File: config.mk
export PLATFORM = asap7
export DESIGN_NAME = pwm_reg_ctrl
export DESIGN_NICKNAME = d
export VERILOG_FILES = /design/src/rtl/pwm_reg_ctrl.sv
export SDC_FILE = /design/constraint.sdc
export NUM_CORES = 1
export LEC_CHECK = 0
export ABC_AREA = 1
export ABC_CLOCK_PERIOD_IN_PS = 350
export BUFFER_PORTS_ARGS = -buffer_cell BUFx2_ASAP7_75t_R
export CAP_MARGIN = 20
export CORE_MARGIN = 0.75
export CORE_UTILIZATION = 50
export CORNER = BC
export CTS_CLUSTER_DIAMETER = 30
export DETAILED_ROUTE_END_ITERATION = 10
export PLACE_DENSITY = 0.74
export SYNTH_ARGS = -nofsm -noshare
export SYNTH_HDL_FRONTEND = slang
export SYNTH_SLANG_ARGS = --single-unit
File: constraint.sdc
# times in ps, capacitances in fF
create_clock -name i_clk -period 350 [get_ports i_clk]
set_input_delay 35 -clock i_clk [delete_from_list [all_inputs] [get_ports i_clk]]
set_output_delay 35 -clock i_clk [all_outputs]
set_load 2 [all_outputs]
File: src/rtl/pwm_reg_ctrl.sv
// ---------------------------------------------------------------------------
// pwm_reg_ctrl
//
// Register bank sitting between the SPI frame deserializer and the PWM engine.
// Completed 16-bit frames ({write, addr[6:0], data[7:0]}) are latched in IDLE
// and evaluated one cycle later in CHECK. Enable registers (addr 0-3) are
// written directly. The duty cycle (addr 4) goes to a shadow register and is
// copied to the live output only on a PWM period boundary. This keeps the
// engine from seeing a duty change in the middle of a period.
//
// Handshake: i_frame_valid is a single-cycle pulse with no back-pressure.
// A frame is taken only when the FSM is IDLE. A pulse that arrives while the
// FSM is in CHECK is dropped and counted as an error. o_busy tells the sender
// when that will happen.
//
// Ports
//   i_clk              system clock
//   i_rst_n            asynchronous active-low reset
//   i_frame_valid      one-cycle pulse, frame present on i_frame_data
//   i_frame_data[15:0] [15] write flag, [14:8] address, [7:0] data
//   i_pwm_period_end   one-cycle pulse at PWM counter wrap
//   o_en_reg_out_7_0   reg 0, output enables 7:0
//   o_en_reg_out_15_8  reg 1, output enables 15:8
//   o_en_reg_pwm_7_0   reg 2, PWM-mode enables 7:0
//   o_en_reg_pwm_15_8  reg 3, PWM-mode enables 15:8
//   o_pwm_duty_cycle   reg 4, live duty cycle
//   o_duty_pending     shadow duty waiting for a period boundary
//   o_commit_pulse     one cycle high after the live duty cycle is updated
//   o_busy             FSM is not IDLE
//   o_err_count        rejected/dropped frames, saturating at 255
//   o_wr_count         accepted writes, wrapping
//   o_dbg_state        FSM state (0 = IDLE, 1 = CHECK)
// ---------------------------------------------------------------------------
module pwm_reg_ctrl #(
  parameter int unsigned MAX_ADDR = 4
) (
  input  logic        i_clk,
  input  logic        i_rst_n,
  input  logic        i_frame_valid,
  input  logic [15:0] i_frame_data,
  input  logic        i_pwm_period_end,
  output logic [7:0]  o_en_reg_out_7_0,
  output logic [7:0]  o_en_reg_out_15_8,
  output logic [7:0]  o_en_reg_pwm_7_0,
  output logic [7:0]  o_en_reg_pwm_15_8,
  output logic [7:0]  o_pwm_duty_cycle,
  output logic        o_duty_pending,
  output logic        o_commit_pulse,
  output logic        o_busy,
  output logic [7:0]  o_err_count,
  output logic [7:0]  o_wr_count,
  output logic        o_dbg_state
);

  typedef enum logic {
    ST_IDLE  = 1'b0,
    ST_CHECK = 1'b1
  } state_t;

  state_t      r_state;
  state_t      w_state_nxt;

  logic [15:0] r_frame_q;
  logic [7:0]  r_reg0;
  logic [7:0]  r_reg1;
  logic [7:0]  r_reg2;
  logic [7:0]  r_reg3;
  logic [7:0]  r_duty;
  logic [7:0]  r_duty_shadow;
  logic        r_duty_pending;
  logic        r_commit_pulse;
  logic [7:0]  r_err_count;
  logic [7:0]  r_wr_count;

  // FSM output decodes
  logic        w_busy;
  logic        w_accept;
  logic        w_drop;
  logic        w_in_check;

  // Frame decode (valid only while in CHECK)
  logic        w_is_write;
  logic [6:0]  w_addr;
  logic [7:0]  w_data;
  logic        w_addr_ok;
  logic        w_wr_ok;
  logic        w_wr_bad;
  logic        w_wr_duty;
  logic        w_commit;
  logic [1:0]  w_err_inc;
  logic [8:0]  w_err_sum;
  logic [7:0]  w_err_nxt;

  // ---------------------------------------------------------------------
  // FSM: state register
  // ---------------------------------------------------------------------
  always_ff @(posedge i_clk or negedge i_rst_n) begin
    if (!i_rst_n) begin
      r_state <= ST_IDLE;
    end else begin
      r_state <= w_state_nxt;
    end
  end

  // FSM: next state
  always_comb begin
    w_state_nxt = r_state;
    case (r_state)
      ST_IDLE:  if (i_frame_valid) w_state_nxt = ST_CHECK;
      ST_CHECK: w_state_nxt = ST_IDLE;
      default:  w_state_nxt = ST_IDLE;
    endcase
  end

  // FSM: outputs
  always_comb begin
    w_busy     = 1'b0;
    w_accept   = 1'b0;
    w_drop     = 1'b0;
    w_in_check = 1'b0;
    case (r_state)
      ST_IDLE: begin
        w_accept = i_frame_valid;
      end
      ST_CHECK: begin
        w_busy     = 1'b1;
        w_in_check = 1'b1;
        w_drop     = i_frame_valid;
      end
      default: begin
        w_busy = 1'b0;
      end
    endcase
  end

  // ---------------------------------------------------------------------
  // Frame decode
  // ---------------------------------------------------------------------
  assign w_is_write = r_frame_q[15];
  assign w_addr     = r_frame_q[14:8];
  assign w_data     = r_frame_q[7:0];
  // 7-bit address zero-extended before comparing to the limit
  assign w_addr_ok  = (32'(w_addr) <= MAX_ADDR);
  assign w_wr_ok    = w_in_check & w_is_write & w_addr_ok;
  assign w_wr_bad   = w_in_check & w_is_write & ~w_addr_ok;
  assign w_wr_duty  = w_wr_ok & (w_addr == 7'd4);
  assign w_commit   = i_pwm_period_end & r_duty_pending;

  // A bad write in CHECK and a dropped pulse can happen in the same cycle;
  // both are counted, and the sum saturates.
  assign w_err_inc  = {1'b0, w_wr_bad} + {1'b0, w_drop};
  assign w_err_sum  = {1'b0, r_err_count} + {7'd0, w_err_inc};
  assign w_err_nxt  = w_err_sum[8] ? 8'hFF : w_err_sum[7:0];

  // ---------------------------------------------------------------------
  // Frame capture: only in IDLE, so a dropped pulse never overwrites it
  // ---------------------------------------------------------------------
  always_ff @(posedge i_clk or negedge i_rst_n) begin
    if (!i_rst_n) begin
      r_frame_q <= 16'h0000;
    end else if (w_accept) begin
      r_frame_q <= i_frame_data;
    end
  end

  // ---------------------------------------------------------------------
  // Enable registers and counters
  // ---------------------------------------------------------------------
  always_ff @(posedge i_clk or negedge i_rst_n) begin
    if (!i_rst_n) begin
      r_reg0      <= 8'h00;
      r_reg1      <= 8'h00;
      r_reg2      <= 8'h00;
      r_reg3      <= 8'h00;
      r_wr_count  <= 8'h00;
      r_err_count <= 8'h00;
    end else begin
      if (w_wr_ok) begin
        case (w_addr)
          7'd0:    r_reg0 <= w_data;
          7'd1:    r_reg1 <= w_data;
          7'd2:    r_reg2 <= w_data;
          7'd3:    r_reg3 <= w_data;
          default: ;
        endcase
        r_wr_count <= r_wr_count + 8'd1;
      end
      r_err_count <= w_err_nxt;
    end
  end

  // ---------------------------------------------------------------------
  // Duty cycle shadow and commit. The commit reads the shadow value from
  // before any same-cycle write, and a same-cycle write leaves pending set.
  // ---------------------------------------------------------------------
  always_ff @(posedge i_clk or negedge i_rst_n) begin
    if (!i_rst_n) begin
      r_duty         <= 8'h00;
      r_duty_shadow  <= 8'h00;
      r_duty_pending <= 1'b0;
      r_commit_pulse <= 1'b0;
    end else begin
      r_commit_pulse <= w_commit;
      if (w_commit) begin
        r_duty <= r_duty_shadow;
      end
      if (w_wr_duty) begin
        r_duty_shadow  <= w_data;
        r_duty_pending <= 1'b1;
      end else if (w_commit) begin
        r_duty_pending <= 1'b0;
      end
    end
  end

  // ---------------------------------------------------------------------
  // Outputs
  // ---------------------------------------------------------------------
  assign o_en_reg_out_7_0  = r_reg0;
  assign o_en_reg_out_15_8 = r_reg1;
  assign o_en_reg_pwm_7_0  = r_reg2;
  assign o_en_reg_pwm_15_8 = r_reg3;
  assign o_pwm_duty_cycle  = r_duty;
  assign o_duty_pending    = r_duty_pending;
  assign o_commit_pulse    = r_commit_pulse;
  assign o_busy            = w_busy;
  assign o_err_count       = r_err_count;
  assign o_wr_count        = r_wr_count;
  assign o_dbg_state       = r_state;

endmodule

======== Word level (Yosys, flattened, before mapping) ========
Cells that the tools add are included.
word-level totals
  register bits ........................... 83
  bits of input ports ..................... 20
  output and inout bits ................... 60
  logic and storage cells ................. 41
cells by class
  add/sub/neg operators ................... 3
  order comparisons ....................... 1
  equality and inequality tests ........... 4
  mux-type cells .......................... 8
  bitwise gates (word level) .............. 7
  reductions and logical operators ........ 6
operators by type and width
  operator               count
  $eq A7 B2 Y1 const B   2
  $add A8 B2 Y9          1
  $add A8 B1 Y8 const B  1
  $mux W8                1
  $reduce_and A2 Y1      4
  $eq A7 B1 Y1 const B   1
  $eq A7 B3 Y1 const B   1
  $le A7 B3 Y1 const B   1
  $logic_not A7 Y1       1
  $mux W1                6
  $and A1 B1 Y1          5
  $add A1 B1 Y2          1
  $not A1 Y1             2
  $pmux W1 S2            1
  $reduce_bool A2 Y1     1

======== Depth between registers and ports, before layout ========
Gate-level depths: netlist (run 1).
  word-level depth ........................ 6
  gate-level depth with buffers ........... 11
  gate-level depth less buffers ........... 11

======== Least setup slack after synthesis (run 1) ========
Ideal clock, no wire load.
  path type ............................... reg2reg
  start ................................... register r_frame_q[9]
  end ..................................... register r_err_count[0] (netlist: o_err_count[0])
  setup time .............................. 6.9 ps
  arrival ................................. 259.0 ps
  data required time ...................... 343.1 ps
  slack ................................... 84.2 ps
  stages on the path, launching flop included .. 11
  buffers on the path ..................... 0
  cell sequence ........................... DFFASRHQNx1 AND4x1 OAI21x1 AND2x2 FAx1 NOR2x1 AND3x1 NAND2x1 NOR2x1 NAND3x1 NAND2x1
between the ends
  word-level cells in the longest chain between the ends .. 6
ends and longest elaborated chain
  element                 RTL line  source
  from (decl)             63        logic [15:0] r_frame_q;
  from (signal assigned)  162       r_frame_q <= i_frame_data;
  $le A7 B3 Y1            143       assign w_addr_ok = (32'(w_addr) <= MAX_ADDR);
  $not A1 Y1              145       assign w_wr_bad = w_in_check & w_is_write & ~w_addr_ok;
  $and A1 B1 Y1           145
  $add A1 B1 Y2           151       assign w_err_inc = {1'b0, w_wr_bad} + {1'b0, w_drop};
  $add A8 B2 Y9           152       assign w_err_sum = {1'b0, r_err_count} + {7'd0, w_err_inc};
  $mux W8                 153       assign w_err_nxt = w_err_sum[8] ? 8'hFF : w_err_sum[7:0];
  named net w_err_nxt[0]  92        logic [7:0] w_err_nxt;
  to (signal assigned)    188       r_err_count <= w_err_nxt;
  to (decl)               72        logic [7:0] r_err_count;
The timed path passes the listed nets, and every way through them passes these cells.
A chain may end at the register's enable or synchronous reset.

======== Worst setup path in the final report (run 1) ========
  start ................................... register r_frame_q[9]
  end ..................................... register r_err_count[3] (netlist: o_err_count[3])
Same word-level chain as after synthesis.

==> impl_metrics.tcl, run 1 <==
set metrics [dict create \
    post-dp-hpwl_um 692.8 \
    drv_slew 0 \
    fp.dieH_um 12.18 \
    final_nets 572 \
    async_flop_share_pct 100.0 \
    clockRootBuffer "BUFx4" \
    drt-pass1-iter-count 4 \
    placed_cell_area_um2 66.76 \
    outcome "completed" \
    synth.distinct_cells 25 \
    routedLengthm2_um 365 \
    io_pins 80 \
    syn_inst 378 \
    yosysSeqAreaShare_pct 55.18 \
    htreeDepth 3 \
    p_sw_share_pct 34.15 \
    wl_um 961 \
    ir_drop_mv 4.247 \
    clockBufferDepth 2 \
    placed_cells 600 \
    cts_tree "built" \
    grt_max_degree 57 \
    die-area_um2 148.3 \
    cp.required_ps 391 \
    finalHoldViolCount 0 \
    avgSynthCellArea_um2 0.1509 \
    place_congestion 0.5233 \
    syn_area_um2 57.02 \
    grt_pass1_wl_mm 1.625 \
    fin_skew_ps 2.909 \
    clk_pin_slew_worst_paths_ps 20 \
    diodes 0 \
    crit_type "reg2reg" \
    p_int_w 0.0005665 \
    yosys_register_bits 83 \
    worst_pin_slew_ps 130.2 \
    num-fill-cells 617 \
    antenna_left 0 \
    portBuffers 79 \
    vias_per_cell 5.662 \
    drc 0 \
    gr-total-overflow 0 \
    rr_endpoint "o_err_count[3]" \
    setup.worst_path.end "o_err_count[3]" \
    globalRouteTotalUtil_pct 8.495 \
    die_x_um 12.18 \
    clock_latency_ps 47 \
    setup.worst_path.start_class "flop" \
    routedWlPerCell_um 1.518 \
    fmax_mhz 3462 \
    pwr-share-clk_pct 30.0 \
    area_growth_syn_to_layout_pct 22.83 \
    fin_area_um2 70.04 \
    initial_core_util_pct 50.90 \
    post-route-min-period_ps 288.9 \
    grt_pass1_vias 3516 \
    rsz0062_at_grt "no" \
    cts_made_buffers 9 \
    clock_sinks 83 \
    comb_power_share_pct 28.2 \
    cts_repair_resize_count 0 \
    switchingPower_w 0.0002938 \
    reg2reg_slack_ps 61 \
    final_util_pct 62.53 \
    r2r-start "r_frame_q[9]" \
    drt_iter0_drc 84 \
    ys.flop_type "DFFASRHQNx1" \
    postCtsSetupRepairBufs 0 \
    wl_m4_um 67 \
    end_kind "flop" \
    pwr-share-seq_pct 41.9 \
    yosysWarnings 1 \
    cts_hold_buffers 17 \
    setup_tns_ps 0 \
    finalSetupViolations 0 \
    m3_length_um 477 \
    crit_arrival_ps 330 \
    instances_no_fill 633 \
    rr_worst_depth 10 \
    placeableCoreArea_um2 112.0 \
    cap_violations 0 \
    cp-startpoint "r_frame_q[9]" \
    finalCritPeriodShare_pct 82.53 \
    num_vias 3584 \
    critPathMaxFanout 6 \
    drive_above_1_share_pct 27.39 \
    hold_class "in2async" \
    leakage_nw 32.14 \
    row_count 39 \
    slew_headroom_pct 59.32 \
    power_density_nw_per_um2 12280 \
]
power by group through the flow:
stage,registers (W),logic [W],clock network [W]
floorplan,0.000350,0.000195,0
global placement,0.000367,0.000236,0
detailed placement,0.000368,0.000239,0
CTS,0.000361,0.000244,0.000260
global route,0.000364,0.000255,0.000271
finish,0.000360,0.000242,0.000258
Yosys cell counts, types with 8 or more instances:
cell         number  share of area (%)
AND3x1            9                1.4
AO21x1           49                7.5
NAND2x1          23                3.5
BUFx2             9                1.2
BUFx6f            9                2.3
XOR2x2           12                3.4
INVx1            72                5.5
DFFASRHQNx1      83                 55
OAI21x1          22                4.5
NOR2x1           56                8.6
AO21x2            8                1.4
layout make-up:
type,count,area [µm²],share of cell area [%]
clock inverters,2,0.1750,0.2498
clock buffers,13,1.793,2.560
tie cells,83,3.630,5.183
repair buffers,98,7.159,10.22
multi-input cells,202,20.25,28.91
inverters,74,3.295,4.704
well taps,78,2.274,3.247
flip-flops and latches,83,31.46,44.92
critical path, cell delays in order (launching register included):
cell         delay (ps)
DFFASRHQNx1          58
AND4x1               33
OAI21x1              22
AND2x2               26
FAx1                 25
NOR2x1               22
AND3x1               19
NAND2x1              13
NOR2x1               18
NAND3x1              33
NAND2x1              11
per-layer routing:
| metal | part of all wire [%] | track usage, % | vias up |
|---|---|---|---|
| M7 | 0 | 0 | - |
| M6 | 0 | 0 | 0 |
| M5 | 5.2 | 3.324 | 0 |
| M4 | 7.0 | 2.621 | 59 |
| M3 | 50 | 17.07 | 186 |
| M2 | 38 | 18.94 | 1939 |
| M1 | - | - | 1400 |
flip-flops by register name, summed over array words and instances (netlist names):
register and flops:
o_duty_pending 1, r_duty_shadow 8, o_commit_pulse 1, o_en_reg_pwm_7_0 8
o_en_reg_out_7_0 8, o_pwm_duty_cycle 8, r_frame_q 16, o_en_reg_pwm_15_8 8
o_err_count 8, o_dbg_state 1, o_wr_count 8, o_en_reg_out_15_8 8
cell usage in the layout, fill, tap and decap left out, types with 9 or more instances in the layout:
master	instances
AND3x1	9
AO21x1	49
BUFx2	97
BUFx4	9
DFFASRHQNx1	83
INVx1	72
NAND2x1	23
NOR2x1	56
OAI21x1	22
TIEHIx1	83
XOR2x2	12
through the flow:
stage          hold slack (ps)  setup WS [ps]   power, W
6_report                 7.656          61.14  0.0008603
5_1_grt                  7.723          51.51  0.0008895
4_1_cts                  1.149          62.56  0.0008643
3_5_place_dp             38.40          66.39  0.0006068
3_3_place_gp             37.98          72.68  0.0006033
2_1_floorplan            18.10          84.16  0.0005458
cells by family after synthesis:
| kind of cell | share of synthesized area (%) |
|---|---|
| other | 0.07671 |
| XOR/XNOR | 3.656 |
| adder cells (fa/ha/maj) | 0.3580 |
| AO/OA/AOI/OAI | 13.83 |
| AND/OR/NAND/NOR | 17.67 |
| buffers and inverters | 9.230 |
| flip-flops | 55.18 |
worst min-delay path by stage:
stage | startpoint | cells after the start | end
5_1_grt | i_frame_data[6] | 3 | r_frame_q[6]
4_1_cts | i_pwm_period_end | 2 | o_duty_pending
2_1_floorplan | i_rst_n | 0 | o_commit_pulse
3_5_place_dp | o_duty_pending | 1 | o_duty_pending
6_report | i_rst_n | 2 | o_en_reg_out_15_8[3]
3_3_place_gp | o_duty_pending | 1 | o_duty_pending
Power figures use the tool's default switching activity.
==> inputs of run 2 (changes only) <==
Settings changed: ABC_AREA 1 to 0, ABC_CLOCK_PERIOD_IN_PS 350 to 240, PLACE_DENSITY 0.74 to 0.77.
Clock period 350 ps to 240 ps, I/O delays scaled along.
==> impl_metrics.tcl, run 2 <==
set metrics [dict create \
    outcome "completed" \
    synth_top_area_cell "DFFASRHQNx1" \
    drc 0 \
    ys.flop_type "DFFASRHQNx1" \
    yosys_register_bits 83 \
    hold_class "in2async" \
    m3_length_um 492 \
    async_flop_share_pct 100.0 \
    initial_core_util_pct 51.25 \
    post-route-min-period_ps 232.9 \
    portBuffers 79 \
    synth_most_common_cell "DFFASRHQNx1" \
    grt_pass1_vias 3523 \
    die-area_um2 143.3 \
    diodes 0 \
    clock_latency_ps 47 \
    leakage_nw 33.07 \
    cts_made_buffers 9 \
    avgSynthCellArea_um2 0.1566 \
    die_x_um 11.97 \
    path_cells "AO21x1 -> NAND2x1 -> AND2x2 -> FAx1 -> OR5x1 -> OR3x2 -> NOR2x2 -> OR2x2" \
    synth_top_area_share_pct 57.41 \
    crit_arrival_ps 268 \
    vias_per_cell 5.752 \
    placed_cells 575 \
    wl_m4_um 81 \
    yosysWarnings 1 \
    num-fill-cells 538 \
    setup.worst_path.start_class "flop" \
    synth.distinct_cells 24 \
    p_int_w 0.0009459 \
    ir_drop_mv 7.625 \
    antenna_left 0 \
    comb_power_share_pct 33.2 \
    largest_reg_flops 16 \
    regMostFlops "r_frame_q" \
    end_kind "flop" \
    power.total_w 0.001430 \
    routedWlPerCell_um 1.547 \
    syn_area_um2 54.81 \
    final_common_cell "BUFx2" \
    critical-path-top-delay-family "simple AND/OR/NAND/NOR gates" \
    synthTopCellsByArea "DFFASRHQNx1 57%, OA21x2 7.6%, NAND2x1 7.3%" \
    finalHoldViolCount 0 \
    drv_slew 0 \
    drt-pass1-iter-count 4 \
    post-dp-hpwl_um 699.7 \
    crit_type "reg2reg" \
    r2r-start "r_frame_q[9]" \
    clk_pin_slew_worst_paths_ps 26 \
    cp.required_ps 275 \
    path_buf_inv 0 \
    cts_repair_resize_count 0 \
    synth_common_cells "83 x DFFASRHQNx1, 63 x INVx1, 46 x NAND2x1" \
    pwr-share-seq_pct 46.3 \
    p_sw_share_pct 33.85 \
    num_vias 3618 \
    rr_endpoint "o_err_count[1]" \
    placeableCoreArea_um2 106.9 \
    fin_skew_ps 3.786 \
    grt_pass1_wl_mm 1.593 \
    io_pins 80 \
    cap_violations 0 \
    fp.dieH_um 11.97 \
    rr_worst_depth 8 \
    critPathMaxFanout 5 \
    drive_above_1_share_pct 38.70 \
    rsz0062_at_grt "no" \
    power_density_nw_per_um2 20530 \
    clockRootBuffer "BUFx2" \
    htreeDepth 3 \
    slew_headroom_pct 63.10 \
    finalSetupViolations 0 \
    row_count 38 \
    final_nets 570 \
    wl_um 973 \
    pwr-share-clk_pct 20.5 \
    fmax_mhz 4293 \
    finalCritPeriodShare_pct 97.05 \
    yosysSeqAreaShare_pct 57.41 \
    setup_tns_ps 0 \
    globalRouteTotalUtil_pct 8.868 \
    worst_pin_slew_ps 118.1 \
    grt_max_degree 35 \
    gr-total-overflow 0 \
    final_cell_mix "126 x BUFx2, 83 x DFFASRHQNx1, 83 x TIEHIx1" \
    routedLengthm2_um 360 \
    reg2reg_slack_ps 7 \
    cts_tree "built" \
    instances_no_fill 629 \
    slowest_delay_ps 47 \
    clockBufferDepth 2 \
    syn_inst 350 \
    switchingPower_w 0.0004840 \
    crit_slowest_cell "DFFASRHQNx1" \
    place_congestion 0.5581 \
    drt_iter0_drc 60 \
    area_growth_syn_to_layout_pct 27.08 \
    clock_sinks 83 \
]
## run 2: cell count changes after synthesis, moves of 6 or more
cell and change:
INVx1 -9, XOR2x2 -11, OAI21x1 -17, AO21x1 -28, AO21x2 -8, AOI21x1 +7
AND3x1 -9, NAND2x1 +23, AND2x2 +8, OA21x2 +40, NOR2x1 -38, NAND2x2 -6
## run 2: area by class of cell
type / count / area [µm²] / area share (%)
well taps: 76 / 2.216 / 3.182
multi-input cells: 183 / 18.72 / 26.88
clock inverters: 1 / 0.07290 / 0.1047
inverters: 63 / 2.756 / 3.956
clock buffers: 14 / 1.385 / 1.989
flip-flops and latches: 83 / 31.46 / 45.17
tie cells: 83 / 3.630 / 5.212
repair buffers: 126 / 9.404 / 13.50
## run 2: cells by family after synthesis
group,count (synthesis),synth area share [%]
xor gates and xnor gates,7,2.048
buffers and inverters,83,8.486
other,1,0.07981
AOI/OAI and AO/OA,75,13.75
DFF,83,57.41
and+or+nand+nor,100,17.85
adders and majority gates,1,0.3724
## run 2: power by group through the flow
stage | Clock, W | Combinational [W] | Sequential, W
CTS | 0.000296 | 0.000475 | 0.000663
global placement | 0 | 0.000455 | 0.000674
finish | 0.000293 | 0.000475 | 0.000662
global route | 0.000313 | 0.000500 | 0.000670
detailed placement | 0 | 0.000461 | 0.000677
floorplan | 0 | 0.000333 | 0.000651
## run 2: worst register-to-register path, stage by stage, from the launching register on
cell	delay, ps
DFFASRHQNx1	47
AO21x1	24
NAND2x1	14
AND2x2	17
FAx1	16
OR5x1	41
OR3x2	33
NOR2x2	13
OR2x2	18
## run 2: metrics by stage
step / hold WS (ps) / instance area (µm²) / utilization (%) / setup slack [ps]
3_5_place_dp: 33.26 / 65.30 / 61.07 / 5.886
6_report: 2.241 / 69.65 / 65.14 / 7.079
2_1_floorplan: 7.097 / 58.48 / - / -14.14
4_1_cts: 2.013 / 69.31 / 64.82 / 1.536
3_3_place_gp: 32.62 / 65.30 / 61.07 / 8.537
5_1_grt: 0.7293 / 69.65 / 65.14 / 1.848
## run 2: per-layer routing
layer,up-vias,share of wire (%),track usage (%)
M7,-,0,0
M6,0,0,0
M5,0,3.9,3.101
M4,53,8.3,2.936
M3,192,51,18.27
M2,1982,37,19.38
M1,1391,-,-
## run 2: worst max path at each step
stage	slack (ps)	from	to	cells after the start
global placement	9	r_frame_q[9]	o_err_count[1]	8
finish	7	r_frame_q[9]	o_err_count[1]	8
CTS	2	r_frame_q[9]	o_err_count[1]	8
detailed placement	6	r_frame_q[9]	o_err_count[1]	8
floorplan	-14	r_frame_q[9]	o_err_count[1]	8
global route	2	r_frame_q[9]	o_err_count[1]	8
## run 2: what timing repair did
item	4_1_cts	5_1_grt
setup buffers	0	3
hold buffers	35	1
endpoints found under the hold margin	49	1
endpoints found under the setup margin	0	5
==> inputs of run 3 (changes only) <==
Settings changed: ABC_CLOCK_PERIOD_IN_PS 240 to 220, CORE_MARGIN 0.75 to 2, PLACE_DENSITY 0.77 to 0.74.
Clock period 240 ps to 220 ps, I/O delays scaled along.
==> impl_metrics.tcl, run 3 (synthesis results as in run 2) <==
set metrics [dict create \
    clockBufferDepth 2 \
    fmax_mhz 4531 \
    critical-path-top-delay-family "simple AND/OR/NAND/NOR gates" \
    cap_violations 0 \
    ir_drop_mv 8.264 \
    clock_latency_ps 47 \
    leakage_nw 34.12 \
    vias_per_cell 5.745 \
    final_nets 580 \
    critPathMaxFanout 5 \
    regArea_um2 31.46 \
    largest_reg_flops 16 \
    rsz0062_at_grt "yes" \
    power_density_nw_per_um2 22410 \
    finalCritPeriodShare_pct 100.3 \
    drc 0 \
    end_kind "flop" \
    placeableCoreArea_um2 106.4 \
    diodes 0 \
    finalHoldViolCount 0 \
    globalRouteTotalUtil_pct 6.448 \
    die-area_um2 209.4 \
    routedLengthm2_um 402 \
    num_vias 3671 \
    final_cell_mix "126 x BUFx2, 83 x DFFASRHQNx1, 83 x TIEHIx1" \
    portBuffers 79 \
    setup.worst_path.start_class "flop" \
    multi_input_area_um2 18.72 \
    wl_m4_um 108 \
    drv_slew 0 \
    power.total_w 0.001582 \
    slowest_delay_ps 46 \
    place_congestion 0.5613 \
    m3_length_um 539 \
    slew_headroom_pct 65.85 \
    clk_pin_slew_worst_paths_ps 28 \
    cp.required_ps 255 \
    num-fill-cells 559 \
    drt_iter0_drc 100 \
    crit_arrival_ps 255 \
    clockRootBuffer "BUFx2" \
    post-dp-hpwl_um 797.6 \
    crit_slowest_cell "DFFASRHQNx1" \
    worst_pin_slew_ps 109.3 \
    drive_above_1_share_pct 39.79 \
    outcome "finished with violations" \
    drt-pass1-iter-count 4 \
    antenna_left 0 \
    path_buf_inv 0 \
    final_common_cell "BUFx2" \
    io_pins 80 \
    post-place-ws_ps -1.292 \
    die_x_um 14.47 \
    path_cells "AO21x1 -> NAND2x1 -> AND2x2 -> FAx1 -> OR5x1 -> OR3x2 -> NOR2x2 -> OR2x2" \
    hold_class "in2reg" \
    violations "setup timing" \
    routedWlPerCell_um 1.703 \
    initial_core_util_pct 51.52 \
    crit_type "reg2reg" \
    area_growth_syn_to_layout_pct 28.78 \
    row_count 38 \
    wl_mm 1.088 \
    cts_made_buffers 9 \
    fp.dieH_um 14.47 \
    gr-total-overflow 0 \
    clock_sinks 83 \
    cts_tree "built" \
    grt_pass1_vias 3457 \
    finalSetupViolations 1 \
    worst_slack_ps -0.7073 \
    grt_pass1_wl_mm 1.766 \
    grt_max_degree 41 \
    post-route-min-period_ps 220.7 \
    fin_skew_ps 4.134 \
    htreeDepth 3 \
    regMostFlops "r_frame_q" \
]
## run 3: changes by cell type in the layout (fill, tap and decap cells not counted)
cell    before  now
BUFx3       10   17
INVx4        0    2
BUFx6f       1    2
## run 3: worst paths after layout
kind	start	end	slack, ps	cells past startpoint
min in group asynchronous	i_rst_n	r_duty_shadow[3]	9	4
max reg2reg	r_frame_q[9]	o_err_count[1]	-0.7	8
min reg2reg	r_duty_shadow[1]	r_duty_shadow[1]	41	1
max in group asynchronous	i_rst_n	o_en_reg_out_15_8[0]	178	4
min	i_frame_data[14]	r_frame_q[14]	8	4
max	r_frame_q[9]	o_err_count[1]	-0.7	8
## run 3: power by group
group / switching (W) / internal, W
combinational: 0.000259 / 0.000276
clock: 0.000190 / 0.000135
sequential: 0.0000950 / 0.000626
## run 3: stage by stage
stage	hold slack [ps]	setup TNS, ps	util [%]	cell area [µm²]	std cells
after global placement	30.64	0	61.97	65.92	582
after global routing	3.600	-33.40	66.35	70.58	639
after CTS	1.131	-0.2143	66.20	70.42	637
after detailed placement	30.77	-1.292	61.97	65.92	582
after floorplan	5.097	-207.8	-	58.48	432
final	8.275	-0.7073	66.35	70.58	639
## run 3: worst reg2reg max path, stage delays in order, from the launching register on
cell and delay [ps]:
DFFASRHQNx1 46, AO21x1 22, NAND2x1 11, AND2x2 17, FAx1 16, OR5x1 34
OR3x2 31, NOR2x2 13, OR2x2 18
## run 3: final cells by class
| type | count | area share (%) |
|---|---|---|
| flip-flops and latches | 83 | 44.58 |
| clock inverters | 3 | 0.3512 |
| clock buffers | 12 | 1.756 |
| multi-input cells | 183 | 26.52 |
| repair buffers | 136 | 14.60 |
| inverters | 63 | 3.904 |
| tie cells | 83 | 5.144 |
| well taps | 76 | 3.140 |
## run 3: per-layer routing
| layer | share of wire, % | up-vias | global-route usage (%) |
|---|---|---|---|
| M7 | 0 | - | 0 |
| M6 | 0 | 0 | 0 |
| M5 | 3.4 | 0 | 2.026 |
| M4 | 9.9 | 50 | 2.447 |
| M3 | 50 | 223 | 12.75 |
| M2 | 37 | 1987 | 14.38 |
| M1 | - | 1411 | - |
## run 3: what timing repair did
action | in CTS | in global routing
resized for setup | 1 | 0
endpoints found under the hold margin | 43 | 12
hold buffers | 37 | 1
setup buffers | 3 | 1
cloned | 0 | 0
setup endpoints to repair | 7 | 8
